--- src/rtl/fpu_wb_bridge.sv ---
// ---------------------------------------------------------------------------
// fpu_wb_bridge
//
// Wishbone classic slave that exposes the FPU register file through a
// word-addressed window at BASE_ADDR .. BASE_ADDR+LAST_OFF.
//
// Every request runs the same three-state sequence IDLE -> ACCESS -> RESP, so
// a transaction occupies exactly three cycles.  The register-file address bus
// is parked at zero outside the single ACCESS cycle of a valid request,
// because any read-address cycle on the FPU side clears its interrupt flag.
//
// Optional feature (macro FPU_WB_ERR_EN):
//   defined   - invalid requests complete with wbs_err_o=1, wbs_ack_o=0
//   undefined - invalid requests complete with wbs_ack_o=1, wbs_err_o tied 0
//   In both builds an invalid request returns data 0 and never touches the
//   register file.
//
// Ports
//   clk, rst_l           single rising-edge clock, synchronous active-low reset
//   wbs_cyc_i/stb_i/we_i Wishbone controls
//   wbs_sel_i[3:0]       byte selects (writes must use all four)
//   wbs_adr_i, wbs_dat_i address and write data
//   wbs_ack_o, wbs_err_o Wishbone terminations
//   wbs_dat_o            read data
//   reg_addr, reg_wren   register-file address / write enable
//   reg_wrdata           register-file write data
//   reg_rddata           combinational register-file read data
//   inter_gen            operation-done flag; irq is its one-cycle delayed copy
// ---------------------------------------------------------------------------
module fpu_wb_bridge #(
  parameter logic [31:0] BASE_ADDR = 32'h3000_0000,
  parameter logic [7:0]  LAST_OFF  = 8'h28
) (
  input  logic        clk,
  input  logic        rst_l,
  input  logic        wbs_cyc_i,
  input  logic        wbs_stb_i,
  input  logic        wbs_we_i,
  input  logic [3:0]  wbs_sel_i,
  input  logic [31:0] wbs_adr_i,
  input  logic [31:0] wbs_dat_i,
  output logic        wbs_ack_o,
  output logic        wbs_err_o,
  output logic [31:0] wbs_dat_o,
  output logic [31:0] reg_addr,
  output logic        reg_wren,
  output logic [31:0] reg_wrdata,
  input  logic [31:0] reg_rddata,
  input  logic        inter_gen,
  output logic        irq
);

  typedef enum logic [1:0] {
    IDLE   = 2'd0,
    ACCESS = 2'd1,
    RESP   = 2'd2
  } state_e;

  state_e      state_q, state_d;
  logic        we_q, we_d;
  logic        valid_q, valid_d;
  logic [31:0] reg_addr_q, reg_addr_d;
  logic        reg_wren_q, reg_wren_d;
  logic [31:0] wrdata_q, wrdata_d;
  logic [31:0] dat_q, dat_d;
  logic        ack_q, ack_d;
  logic        irq_q;
  logic        accept_s;
  logic        req_ok_s;

  // Address/select legality of a request: inside the window, word aligned,
  // not the reserved 0x18 slot, and full-word selects for writes.
  function automatic logic req_legal(input logic [31:0] adr,
                                     input logic        we,
                                     input logic [3:0]  sel);
    req_legal = (adr[31:8] == BASE_ADDR[31:8]) &&
                (adr[1:0] == 2'b00) &&
                (adr[7:0] <= LAST_OFF) &&
                (adr[7:0] != 8'h18) &&
                ((we == 1'b0) || (sel == 4'hF));
  endfunction

  assign accept_s = (state_q == IDLE) && wbs_cyc_i && wbs_stb_i;
  assign req_ok_s = req_legal(wbs_adr_i, wbs_we_i, wbs_sel_i);

`ifdef FPU_WB_ERR_EN
  logic err_q, err_d;
`endif

  // State and output registers; synchronous reset aborts any transaction.
  always_ff @(posedge clk) begin
    if (!rst_l) begin
      state_q    <= IDLE;
      we_q       <= 1'b0;
      valid_q    <= 1'b0;
      reg_addr_q <= 32'h0;
      reg_wren_q <= 1'b0;
      wrdata_q   <= 32'h0;
      dat_q      <= 32'h0;
      ack_q      <= 1'b0;
      irq_q      <= 1'b0;
`ifdef FPU_WB_ERR_EN
      err_q      <= 1'b0;
`endif
    end else begin
      state_q    <= state_d;
      we_q       <= we_d;
      valid_q    <= valid_d;
      reg_addr_q <= reg_addr_d;
      reg_wren_q <= reg_wren_d;
      wrdata_q   <= wrdata_d;
      dat_q      <= dat_d;
      ack_q      <= ack_d;
      irq_q      <= inter_gen;
`ifdef FPU_WB_ERR_EN
      err_q      <= err_d;
`endif
    end
  end

  // Next-state logic: requests are only sampled in IDLE.
  always_comb begin
    state_d = state_q;
    case (state_q)
      IDLE: begin
        if (wbs_cyc_i && wbs_stb_i) begin
          state_d = ACCESS;
        end else begin
          state_d = IDLE;
        end
      end
      ACCESS:  state_d = RESP;
      RESP:    state_d = IDLE;
      default: state_d = IDLE;
    endcase
  end

  // Next values of the registered outputs for each state.
  always_comb begin
    we_d       = we_q;
    valid_d    = valid_q;
    wrdata_d   = wrdata_q;
    dat_d      = dat_q;
    reg_addr_d = 32'h0;
    reg_wren_d = 1'b0;
    ack_d      = 1'b0;
`ifdef FPU_WB_ERR_EN
    err_d      = 1'b0;
`endif
    case (state_q)
      IDLE: begin
        if (accept_s) begin
          we_d     = wbs_we_i;
          valid_d  = req_ok_s;
          wrdata_d = wbs_dat_i;
          // The address is presented during the ACCESS cycle only.
          if (req_ok_s) begin
            reg_addr_d = wbs_adr_i;
            reg_wren_d = wbs_we_i;
          end else begin
            reg_addr_d = 32'h0;
            reg_wren_d = 1'b0;
          end
        end else begin
          we_d = we_q;
        end
      end
      ACCESS: begin
        if (valid_q && !we_q) begin
          dat_d = reg_rddata;
        end else begin
          dat_d = 32'h0;
        end
        // A master that already dropped cyc gets no termination.
        if (wbs_cyc_i) begin
`ifdef FPU_WB_ERR_EN
          if (valid_q) begin
            ack_d = 1'b1;
          end else begin
            err_d = 1'b1;
          end
`else
          ack_d = 1'b1;
`endif
        end else begin
          ack_d = 1'b0;
        end
      end
      RESP: begin
        ack_d = 1'b0;
      end
      default: begin
        ack_d = 1'b0;
      end
    endcase
  end

  // Terminations are also withdrawn if the master drops cyc inside RESP or
  // reset is asserted there.
  assign wbs_ack_o  = ack_q & wbs_cyc_i & rst_l;
`ifdef FPU_WB_ERR_EN
  assign wbs_err_o  = err_q & wbs_cyc_i & rst_l;
`else
  assign wbs_err_o  = 1'b0;
`endif
  assign wbs_dat_o  = dat_q;
  assign reg_addr   = reg_addr_q;
  assign reg_wren   = reg_wren_q;
  assign reg_wrdata = wrdata_q;
  assign irq        = irq_q;

endmodule

--- config.mk ---
export PLATFORM = asap7
export DESIGN_NAME = fpu_wb_bridge
export DESIGN_NICKNAME = d
export VERILOG_FILES = /design/src/rtl/fpu_wb_bridge.sv
export SDC_FILE = /design/constraint.sdc
export NUM_CORES = 1
export LEC_CHECK = 0
export ABC_AREA = 0
export BUFFER_PORTS_ARGS = -buffer_cell BUFx2_ASAP7_75t_R
export CAP_MARGIN = 20
export CORE_MARGIN = 1
export CORE_UTILIZATION = 43
export CORNER = BC
export DETAILED_ROUTE_END_ITERATION = 10
export GPL_ROUTABILITY_DRIVEN = 0
export MAX_ROUTING_LAYER = M5
export PLACE_DENSITY = 0.78
export SYNTH_ARGS = -nofsm -noshare
export SYNTH_HDL_FRONTEND = slang
export SYNTH_SLANG_ARGS = --single-unit
--- constraint.sdc ---
# times in ps, capacitances in fF
create_clock -name clk -period 145 [get_ports clk]
set_input_delay 21.75 -clock clk [delete_from_list [all_inputs] [get_ports clk]]
set_output_delay 21.75 -clock clk [all_outputs]
set_load 10 [all_outputs]
==> impl_results.md, run 1 <==
* Clock Skews at 3.92 ps
* Area of the multi-input gates at roughly 18 µm²
* Final period utilization at 108%
* Leakage at 62.3 nW
* Top delay family on crit path: flip-flops
* Syn Std Cell Area at between 50 and 60 µm²
* Die X at ~13 µm
* Number of fill cells at approximately 490
* DP HPWL at slightly above 900 µm
* Fin. max-slew vios at 0
* CTS tree: built
* Cell breakdown of the critical path: BUFx3 > INVx2 > OR4x2 > BUFx3 > NAND2x1 > OA211x2
* Grt total ovfl at 0
* Average size of a mapped cell at between 0.1 and 0.15 µm²
* Routed vias/inst at ~5.7
* Via count at 4731
* Worst EP required at about 190 ps
* Core Area at approximately 120 µm²
* Commonest non-fill, non-tap cell in the layout: BUFx2
* Pwr Density at 26200 nW/µm²
* Synth cell types at 20
* Levels on crit path at 6
* Total power at around 2.4 mW
* Critical Path Sink Type: flop
* Max Buffers Root-to-Sink at 2
* Die height at ~13 µm
* FMAX at 6.39 GHz
* Rows at 41
* Ratio of cells with drive above 1 in the final layout at 68.3%
* Later-pin clock latency in the skew report at about 50 ps
* Htree depth at 3
* DRC errors left at 0
* Synth top area cells: DFFHQNx1 (56%), INVx1 (8.8%), AO22x1 (7.8%)
* Number of global-route vias before repair at roughly 4500
* Slew @ Worst Pin at approximately 50 ps
* Cell mode on critical path: BUFx3
* Hold Path Cell Cnt at 3
* Max-cap violation count at 0
* Synth top area share at a little under three fifths
* Failing checks: negative setup slack
* Most used DFF post-synth: DFFHQNx1
* Post-DRT Antenna Nets at 0
* Unrepaired setup endpoints after global routing: yes
* Slew margin rel. at between 80 and 90%
* Dpl cells at 700
* Seq/Total Area, Yosys at between 50 and 60%
* M4 wire len at ~130 µm
* Buf+Inv Stages, Crit Path at 3
* Post-Route WL at approximately 1.5 mm
* Setup-failing EPs final at 75
* Clk sinks at 103
* R2R depth at 6
* M2 Wirelength at approximately 520 µm
* Reg clk slew, reported paths at around 25 ps
* Gate Count Post-Synth at about 400
* Synth area leader: DFFHQNx1
* Outcome: complete, but fails checks
* Area added between synthesis and finish at 67.2%
* Ys Warns at 1
* Largest net degree at the start of global routing at 34
* Slowest CP cell: DFFHQNx1
* M3 WL post-DR at between 700 and 800 µm
* IO buf count at a little over 200
* Placed standard-cell area at 72.2 µm²
* Worst Path Arrival at slightly above 200 ps
* Period minus WS final at between 150 and 200 ps
* Min-Delay Path Class: primary input to flop
* Hold Vio Cnt, Final at 0
* Total CTS buffers at 9
* Post-Place Setup Slack at -18.0 ps
* Worst setup SP type: flop
* #FFs+latches synth at 103
* Crit path kind: flop to flop
* Synth async-reset ratio at 0%
* Initial Util at between 40 and 50%
* Commonest non-fill, non-tap cells in the layout: BUFx2 (202), DFFHQNx1 (103), INVx1 (79), BUFx6f (76), BUFx3 (38)
* # IOs at 206
* Iteration-0 DRC Markers at between 50 and 60
* Register area at roughly 30 µm²
* Critical path peak fanout at 5
* Antenna diodes at 0
* Final Non-Filler Cells at ~820
* Post-Layout Inst Area at 90.2 µm²
* Gr usage total at about 12%
* First-pass GRT wire length at between 2 and 2.5 mm
* Setup ws final at -11.4 ps
* CTS root buf: BUFx4
* Peak VDD IR at around 0.020 V
* Reg2Reg Setup Slack at -11 ps
* CP peak stage delay at ~45 ps
* Die footprint at around 170 µm²
* WHS at roughly 2.2 ps
* 1st-pass router iterations at 4
* Final nets at ~840
* WL per Instance at 1.80 µm
final cells by class:
| class | count | area share [%] |
|---|---|---|
| tap | 82 | 2.65 |
| tie | 27 | 1.31 |
| inverter | 109 | 5.77 |
| sequential | 103 | 33.3 |
| clock buffer | 11 | 1.76 |
| clock inverter | 5 | 1.62 |
| timing repair buffer | 325 | 33.6 |
| multi-input combinational | 162 | 20.0 |
what timing repair did:
item,in CTS,in global routing
cloned,3,3
hold buffers,73,24
pin swaps,10,12
setup endpoints to repair,130,170
gates resized for setup,84,232
setup buffers,4,1
endpoints found under the hold margin,72,24
metrics by stage:
step	setup TNS (ps)	utilization (%)
after floorplan	-412	-
after global placement	-551	58.7
after detailed placement	-632	58.7
after CTS	-297	67.1
after global routing	-675	73.2
final	-420	73.2
worst register-to-register path, stage by stage, from the launching register on:
cell      delay, ps
DFFHQNx1         45
BUFx3            19
INVx2             5
OR4x2            37
BUFx3            19
NAND2x1           6
OA211x2          20
final timing paths:
kind,startpoint,to
max,state_q[1],we_q
min,wbs_dat_i[25],reg_wrdata[25]
max reg2reg,state_q[1],we_q
min reg2reg,valid_q,valid_q
per-layer routing:
metal / vias to the layer above / GRT usage (%) / share of wire (%)
M5: 0 / 3.87 / 5.5
M1: 1888 / - / -
M2: 2399 / 19.0 / 35
M6: 0 / - / 0
M4: 107 / 3.48 / 9.0
M7: - / - / 0
M3: 337 / 17.3 / 50
flip-flops by register name, indices dropped and copies added (netlist names):
register and count:
reg_addr 32, reg_wrdata 32, wbs_dat_o 32, state_q 2, ack_q 1, irq 1, reg_wren 1, valid_q 1
we_q 1
Yosys cell counts, types with 2 or more instances:
master,number
INVx1,109
DFFHQNx1,103
AND2x2,34
OA211x2,34
AO22x1,32
OR2x2,32
BUFx2,21
OR4x1,7
NOR3x1,5
AND4x1,4
NAND2x1,4
AND3x1,2
NOR2x1,2
OR5x1,2
power by group:
| part | leakage, nW | internal [mW] | switching [mW] |
|---|---|---|---|
| logic | 43.9 | 0.249 | 0.264 |
| clock network | 1.89 | 0.326 | 0.410 |
| registers | 16.5 | 1.10 | 0.0159 |
| total | 62.3 | 1.67 | 0.690 |
cell families after synthesis:
group,count (synthesis),share of synthesized area (%)
flops,103,55.7
compound gates,70,16.3
buf+inv,131,11.9
other cells,1,0.0811
simple gates,92,16.0
Power figures use the tool's default switching activity.
==> run 2: changes to the inputs <==
==> constraint.sdc (replaced) <==
# times in ps, capacitances in fF
create_clock -name clk -period 145 [get_ports clk]
set_input_delay 14.5 -clock clk [delete_from_list [all_inputs] [get_ports clk]]
set_output_delay 14.5 -clock clk [all_outputs]
set_load 10 [all_outputs]
==> run 2 against run 1 <==
  * The flow still finishes with violations (negative setup slack)
  * Critical path type unchanged
  * Clock power shrank 7.7%
  * Die area is the same
  * Non-clock buffer count grew 40
  * Maximum frequency grew 0.91%
==> impl_results.md, run 2 (synthesis gave the netlist of run 1 again) <==
* Post-Layout Inst Area at 85.7 µm² (-5.0%)
* Via count at 4885 (+3.3%)
* Ratio of cells with drive above 1 in the final layout at 62.2% (-6.1 points)
* Buf+Inv Stages, Crit Path at 2 (-1)
* Fin. max-slew vios at 0 (unchanged)
* Top delay family on crit path: simple AND/OR/NAND/NOR gates
* Max Buffers Root-to-Sink at 2 (unchanged)
* Die height at 13.2 µm (unchanged)
* Critical path peak fanout at 16 (+11)
* # IOs at 206 (unchanged)
* Core Area at 123 µm² (unchanged)
* Final nets at 883 (+4.7%)
* CP peak stage delay at 45 ps (about the same)
* Die footprint at 174 µm² (unchanged)
* CTS root buf: BUFx4
* Clk sinks at 103 (unchanged)
* Reg clk slew, reported paths at 22 ps (-2 ps)
* Worst setup SP type: flop
* Number of fill cells at 536 (+11%)
* Number of global-route vias before repair at 4853 (+8.0%)
* FMAX at 6.45 GHz (+0.91%)
* Min-Delay Path Class: primary input to flop
* Final period utilization at 107% (-0.97 points)
* Unrepaired setup endpoints after global routing: yes
* Total CTS buffers at 9 (unchanged)
* Post-Route WL at 1.42 mm (-4.0%)
* Post-DRT Antenna Nets at 0 (unchanged)
* CTS tree: built
* Antenna diodes at 0 (unchanged)
* First-pass GRT wire length at 2.23 mm (+9.1%)
* Crit path kind: flop to flop
* Cell breakdown of the critical path: BUFx3 > AND4x2 > BUFx6f > AO22x1 > AND2x2
* Placed standard-cell area at 72.3 µm² (about the same)
* Slowest CP cell: DFFHQNx1
* Setup ws final at -9.99 ps (+1.41 ps)
* Post-Place Setup Slack at -11.1 ps (+6.99 ps)
* Setup-failing EPs final at 66 (-12%)
* Area added between synthesis and finish at 58.8%
* Hold Vio Cnt, Final at 0 (unchanged)
* Gr usage total at 12.9% (+1.3 points)
* Outcome: complete, but fails checks
* Worst EP required at 187 ps (-3 ps)
* Failing checks: negative setup slack
* WL per Instance at 1.65 µm (-8.3%)
* Initial Util at 43.8% (unchanged)
* Clock Skews at 3.42 ps (-0.493 ps)
* Leakage at 52.6 nW (-16%)
* Later-pin clock latency in the skew report at 49 ps (about the same)
* Routed vias/inst at 5.66 (-1.4%)
* Largest net degree at the start of global routing at 33 (-2.9%)
* Die X at 13.2 µm (unchanged)
* Peak VDD IR at 0.0190 V (-4.0%)
* Max-cap violation count at 0 (unchanged)
* Iteration-0 DRC Markers at 87 (+50%)
* IO buf count at 204 (unchanged)
* Htree depth at 3 (unchanged)
* Slew @ Worst Pin at 51.3 ps (+0.894 ps)
* Commonest non-fill, non-tap cells in the layout: BUFx2 (335), INVx1 (108), DFFHQNx1 (103), OA211x2 (34), AND2x2 (34)
* Commonest non-fill, non-tap cell in the layout: BUFx2
* Critical Path Sink Type: flop
* Worst Path Arrival at 197 ps (-5 ps)
* Pwr Density at 26500 nW/µm² (+1.3%)
* DP HPWL at 899 µm (-2.6%)
* Rows at 41 (unchanged)
* Grt total ovfl at 0 (unchanged)
* Slew margin rel. at 84.0% (-0.28 points)
* DRC errors left at 0 (unchanged)
* Period minus WS final at 155 ps (-1.41 ps)
* 1st-pass router iterations at 3 (-1)
## run 2: cell types whose count changed in the layout (fill, tap and decap cells not counted), moves of 2 or more
| cell | change |
|---|---|
| INVx3 | +2 |
| AO22x1 | +30 |
| BUFx6f | -64 |
| CKINVDCx6p67 | -2 |
| BUFx4f | -7 |
| CKINVDCx5p33 | -2 |
| BUFx3 | -20 |
| BUFx2 | +133 |
| INVx2 | -29 |
| INVx1 | +29 |
| AO22x2 | -30 |
## run 2: worst register-to-register path: cells and delay by family (launching register included)
kind,cells,stage delay [ps]
buffers and inverters,2,36
DFF,1,45
and+or+nand+nor,2,46
AOI/OAI and AO/OA,1,22
## run 2: timing repair
action / in CTS / in global routing
pin swaps: 2 / 5
setup buffers: 0 / 2
setup endpoints to repair: 41 / 71
resized for setup: 4 / 20
gates cloned: 0 / 3
hold buffers: 143 / 0
hold endpoints to repair: 72 / 0
## run 2: area by class of cell
class / instances / area, µm² / area share, %
sequential: 103 / 30.0 / 35.1
clock inverter: 3 / 0.262 / 0.306
tap: 82 / 2.39 / 2.79
tie: 27 / 1.18 / 1.38
multi-input combinational: 162 / 17.6 / 20.5
timing repair buffer: 365 / 27.7 / 32.4
clock buffer: 12 / 1.71 / 1.99
inverter: 109 / 4.78 / 5.58
## run 2: worst paths after layout
path	from	endpoint	slack, ps	cells after the start
setup / recovery	state_q[1]	wbs_dat_o[14]	-10	5
hold / removal	wbs_cyc_i	ack_q	3	4
setup reg to reg	state_q[1]	wbs_dat_o[14]	-10	5
hold reg to reg	valid_q	valid_q	49	3
## run 2: power by group
group          internal (mW)  switching (mW)
logic                  0.227           0.258
registers               1.10          0.0123
clock network          0.318           0.362
## run 2: metrics by stage
step | utilization (%) | hold slack, ps | total power [mW] | setup TNS [ps] | std cells
after floorplan | - | 15.2 | 1.41 | -412 | 423
after global placement | 58.7 | 28.4 | 1.54 | -279 | 700
after detailed placement | 58.7 | 29.5 | 1.54 | -343 | 700
after CTS | 68.9 | 1.31 | 2.27 | -177 | 858
after global routing | 69.6 | 0.440 | 2.33 | -665 | 863
final | 69.6 | 2.54 | 2.27 | -412 | 863
## run 2: layer usage
layer  track usage, %  wire [µm]  part of all wire [%]
M2               19.5        495                    35
M3               19.5        668                    47
M4               4.43        156                    11
M5               5.22        101                   7.1
M6                  -          0                     0
M7                  -          0                     0
==> run 3: changes to the inputs <==
Settings changed: SKIP_LAST_GASP set to 1.
==> run 3 against run 2 <==
  * The flow still finishes with violations (negative setup slack)
  * Sequential share of layout area is the same
  * Worst setup slack hardly changed
  * Register-to-register slack about the same
  * Global-route usage stayed put
  * Total power barely moved
  * Combinational power about the same
  * Final cell count did not move
  * Clock skew decreased by 0.053 ps
  * Non-clock buffer count unchanged
  * Critical endpoint unchanged
==> impl_results.md, run 3 (synthesis gave the netlist of run 1 again) <==
* Outcome: complete, but fails checks
* Failing checks: negative setup slack
* Leakage at 52.6 nW (unchanged)
* Via count at 4874 (-0.23%)
* Later-pin clock latency in the skew report at 49 ps (about the same)
* Max-cap violation count at 0 (unchanged)
* Core Area at 123 µm² (unchanged)
* Post-DRT Antenna Nets at 0 (unchanged)
* Number of global-route vias before repair at 4853 (unchanged)
* Final period utilization at 107% (about the same)
* FMAX at 6.45 GHz (about the same)
* Reg clk slew, reported paths at 22 ps (about the same)
* DRC errors left at 0 (unchanged)
* Uppermost layer routed: M5
* Critical Path Sink Type: flop
* Clock Skews at 3.37 ps (-0.0533 ps)
* Htree depth at 3 (unchanged)
* Unrepaired setup endpoints after global routing: yes
* R2r startpoint: state_q[1]
* CTS tree: built
* Peak VDD IR at 0.0190 V (about the same)
* Setup ws final at -9.95 ps (+0.0308 ps)
* Grt total ovfl at 0 (unchanged)
* Max Buffers Root-to-Sink at 2 (unchanged)
* DP HPWL at 899 µm (unchanged)
* Slew margin rel. at 84.0% (about the same)
* Final nets at 883 (unchanged)
* Fin. max-slew vios at 0 (unchanged)
* Routed vias/inst at 5.65 (-0.23%)
* Period minus WS final at 155 ps (-0.0308 ps)
* Placed standard-cell area at 72.3 µm² (unchanged)
* Gr usage total at 12.9% (unchanged)
* M2 Wirelength at 496 µm (+0.20%)
* Die footprint at 174 µm² (unchanged)
* IO buf count at 204 (unchanged)
* Post-Layout Inst Area at 85.7 µm² (unchanged)
* Ratio of cells with drive above 1 in the final layout at 62.2% (unchanged)
* Commonest non-fill, non-tap cells in the layout: BUFx2 (335), INVx1 (108), DFFHQNx1 (103), OA211x2 (34), AND2x2 (34)
* Iteration-0 DRC Markers at 94 (+8.0%)
* Total CTS buffers at 9 (unchanged)
* Worst EP required at 187 ps (about the same)
* Critical path peak fanout at 16 (unchanged)
* Crit path kind: flop to flop
* WL per Instance at 1.65 µm (unchanged)
* Worst Path Arrival at 197 ps (about the same)
* Die height at 13.2 µm (unchanged)
* CTS root buf: BUFx4
* Antenna diodes at 0 (unchanged)
* Commonest non-fill, non-tap cell in the layout: BUFx2
* Worst Hold Launch: wbs_cyc_i
* Hold Vio Cnt, Final at 0 (unchanged)
* # IOs at 206 (unchanged)
* Initial Util at 43.8% (unchanged)
* M3 WL post-DR at 667 µm (-0.15%)
* Slew @ Worst Pin at 51.4 ps (+0.0115 ps)
* Die X at 13.2 µm (unchanged)
* Rows at 41 (unchanged)
* Min-Delay Path Class: primary input to flop
* Setup-failing EPs final at 66 (unchanged)
* 1st-pass router iterations at 3 (unchanged)
* Clk sinks at 103 (unchanged)
* Total power at 2.27 mW (about the same)
* Area added between synthesis and finish at 58.8% (unchanged)
* Post-Route WL at 1.42 mm (unchanged)
* First-pass GRT wire length at 2.23 mm (unchanged)
* Pwr Density at 26500 nW/µm² (about the same)
* M4 wire len at 155 µm (-0.64%)
* Worst setup SP type: flop
* Largest net degree at the start of global routing at 33 (unchanged)
* Number of fill cells at 536 (unchanged)
* Critical path launch point: state_q[1]
## run 3: critical path, stage by stage (launching register included)
cell and delay, ps:
DFFHQNx1 45, BUFx3 18, AND4x2 31, BUFx6f 17
AO22x1 19, AND2x2 15
## run 3: stage by stage
stage | cells | utilization (%) | setup WS (ps) | TNS (ps) | hold slack, ps
global placement | 700 | 58.7 | -10.2 | -279 | 28.4
finish | 863 | 69.6 | -9.95 | -407 | 2.60
CTS | 858 | 68.8 | -6.48 | -179 | 1.31
global route | 863 | 69.6 | -13.8 | -665 | 0.440
detailed placement | 700 | 58.7 | -11.1 | -343 | 29.5
floorplan | 423 | - | -13.8 | -412 | 15.2
## run 3: power breakdown
group          switching [mW]  leakage, nW  internal [mW]  total [mW]
registers              0.0123         16.5           1.10        1.11
clock network           0.361         1.65          0.318       0.679
logic                   0.258         34.5          0.227       0.485
total                   0.632         52.6           1.64        2.27
## run 3: metal layers
layer | vias up | track usage, %
M2 | 2403 | 19.5
M3 | 373 | 19.5
M7 | - | -
M6 | 0 | -
M5 | 0 | 5.22
M1 | 1967 | -
M4 | 131 | 4.43
## run 3: layout make-up
type	count	area [µm²]	share of cell area [%]
Clock inverter	3	0.262	0.306
Sequential cell	103	30.0	35.1
Multi-Input combinational cell	162	17.6	20.5
Tie cell	27	1.18	1.38
Tap cell	82	2.39	2.79
Clock buffer	12	1.71	1.99
Inverter	109	4.78	5.58
Timing Repair Buffer	365	27.7	32.4
## run 3: path summary, 6_finish.rpt
| path | to | slack [ps] | cells after the start |
|---|---|---|---|
| min | ack_q | 3 | 4 |
| min reg2reg | valid_q | 49 | 3 |
| max reg2reg | wbs_dat_o[14] | -10 | 5 |
| max | wbs_dat_o[14] | -10 | 5 |
## run 3: what timing repair did
item,CTS,global route
setup endpoints to repair,41,71
hold endpoints to repair,72,0
hold buffers,143,0
resized for setup,2,22
pin swaps,2,5
setup buffers,0,2
gates cloned,0,3
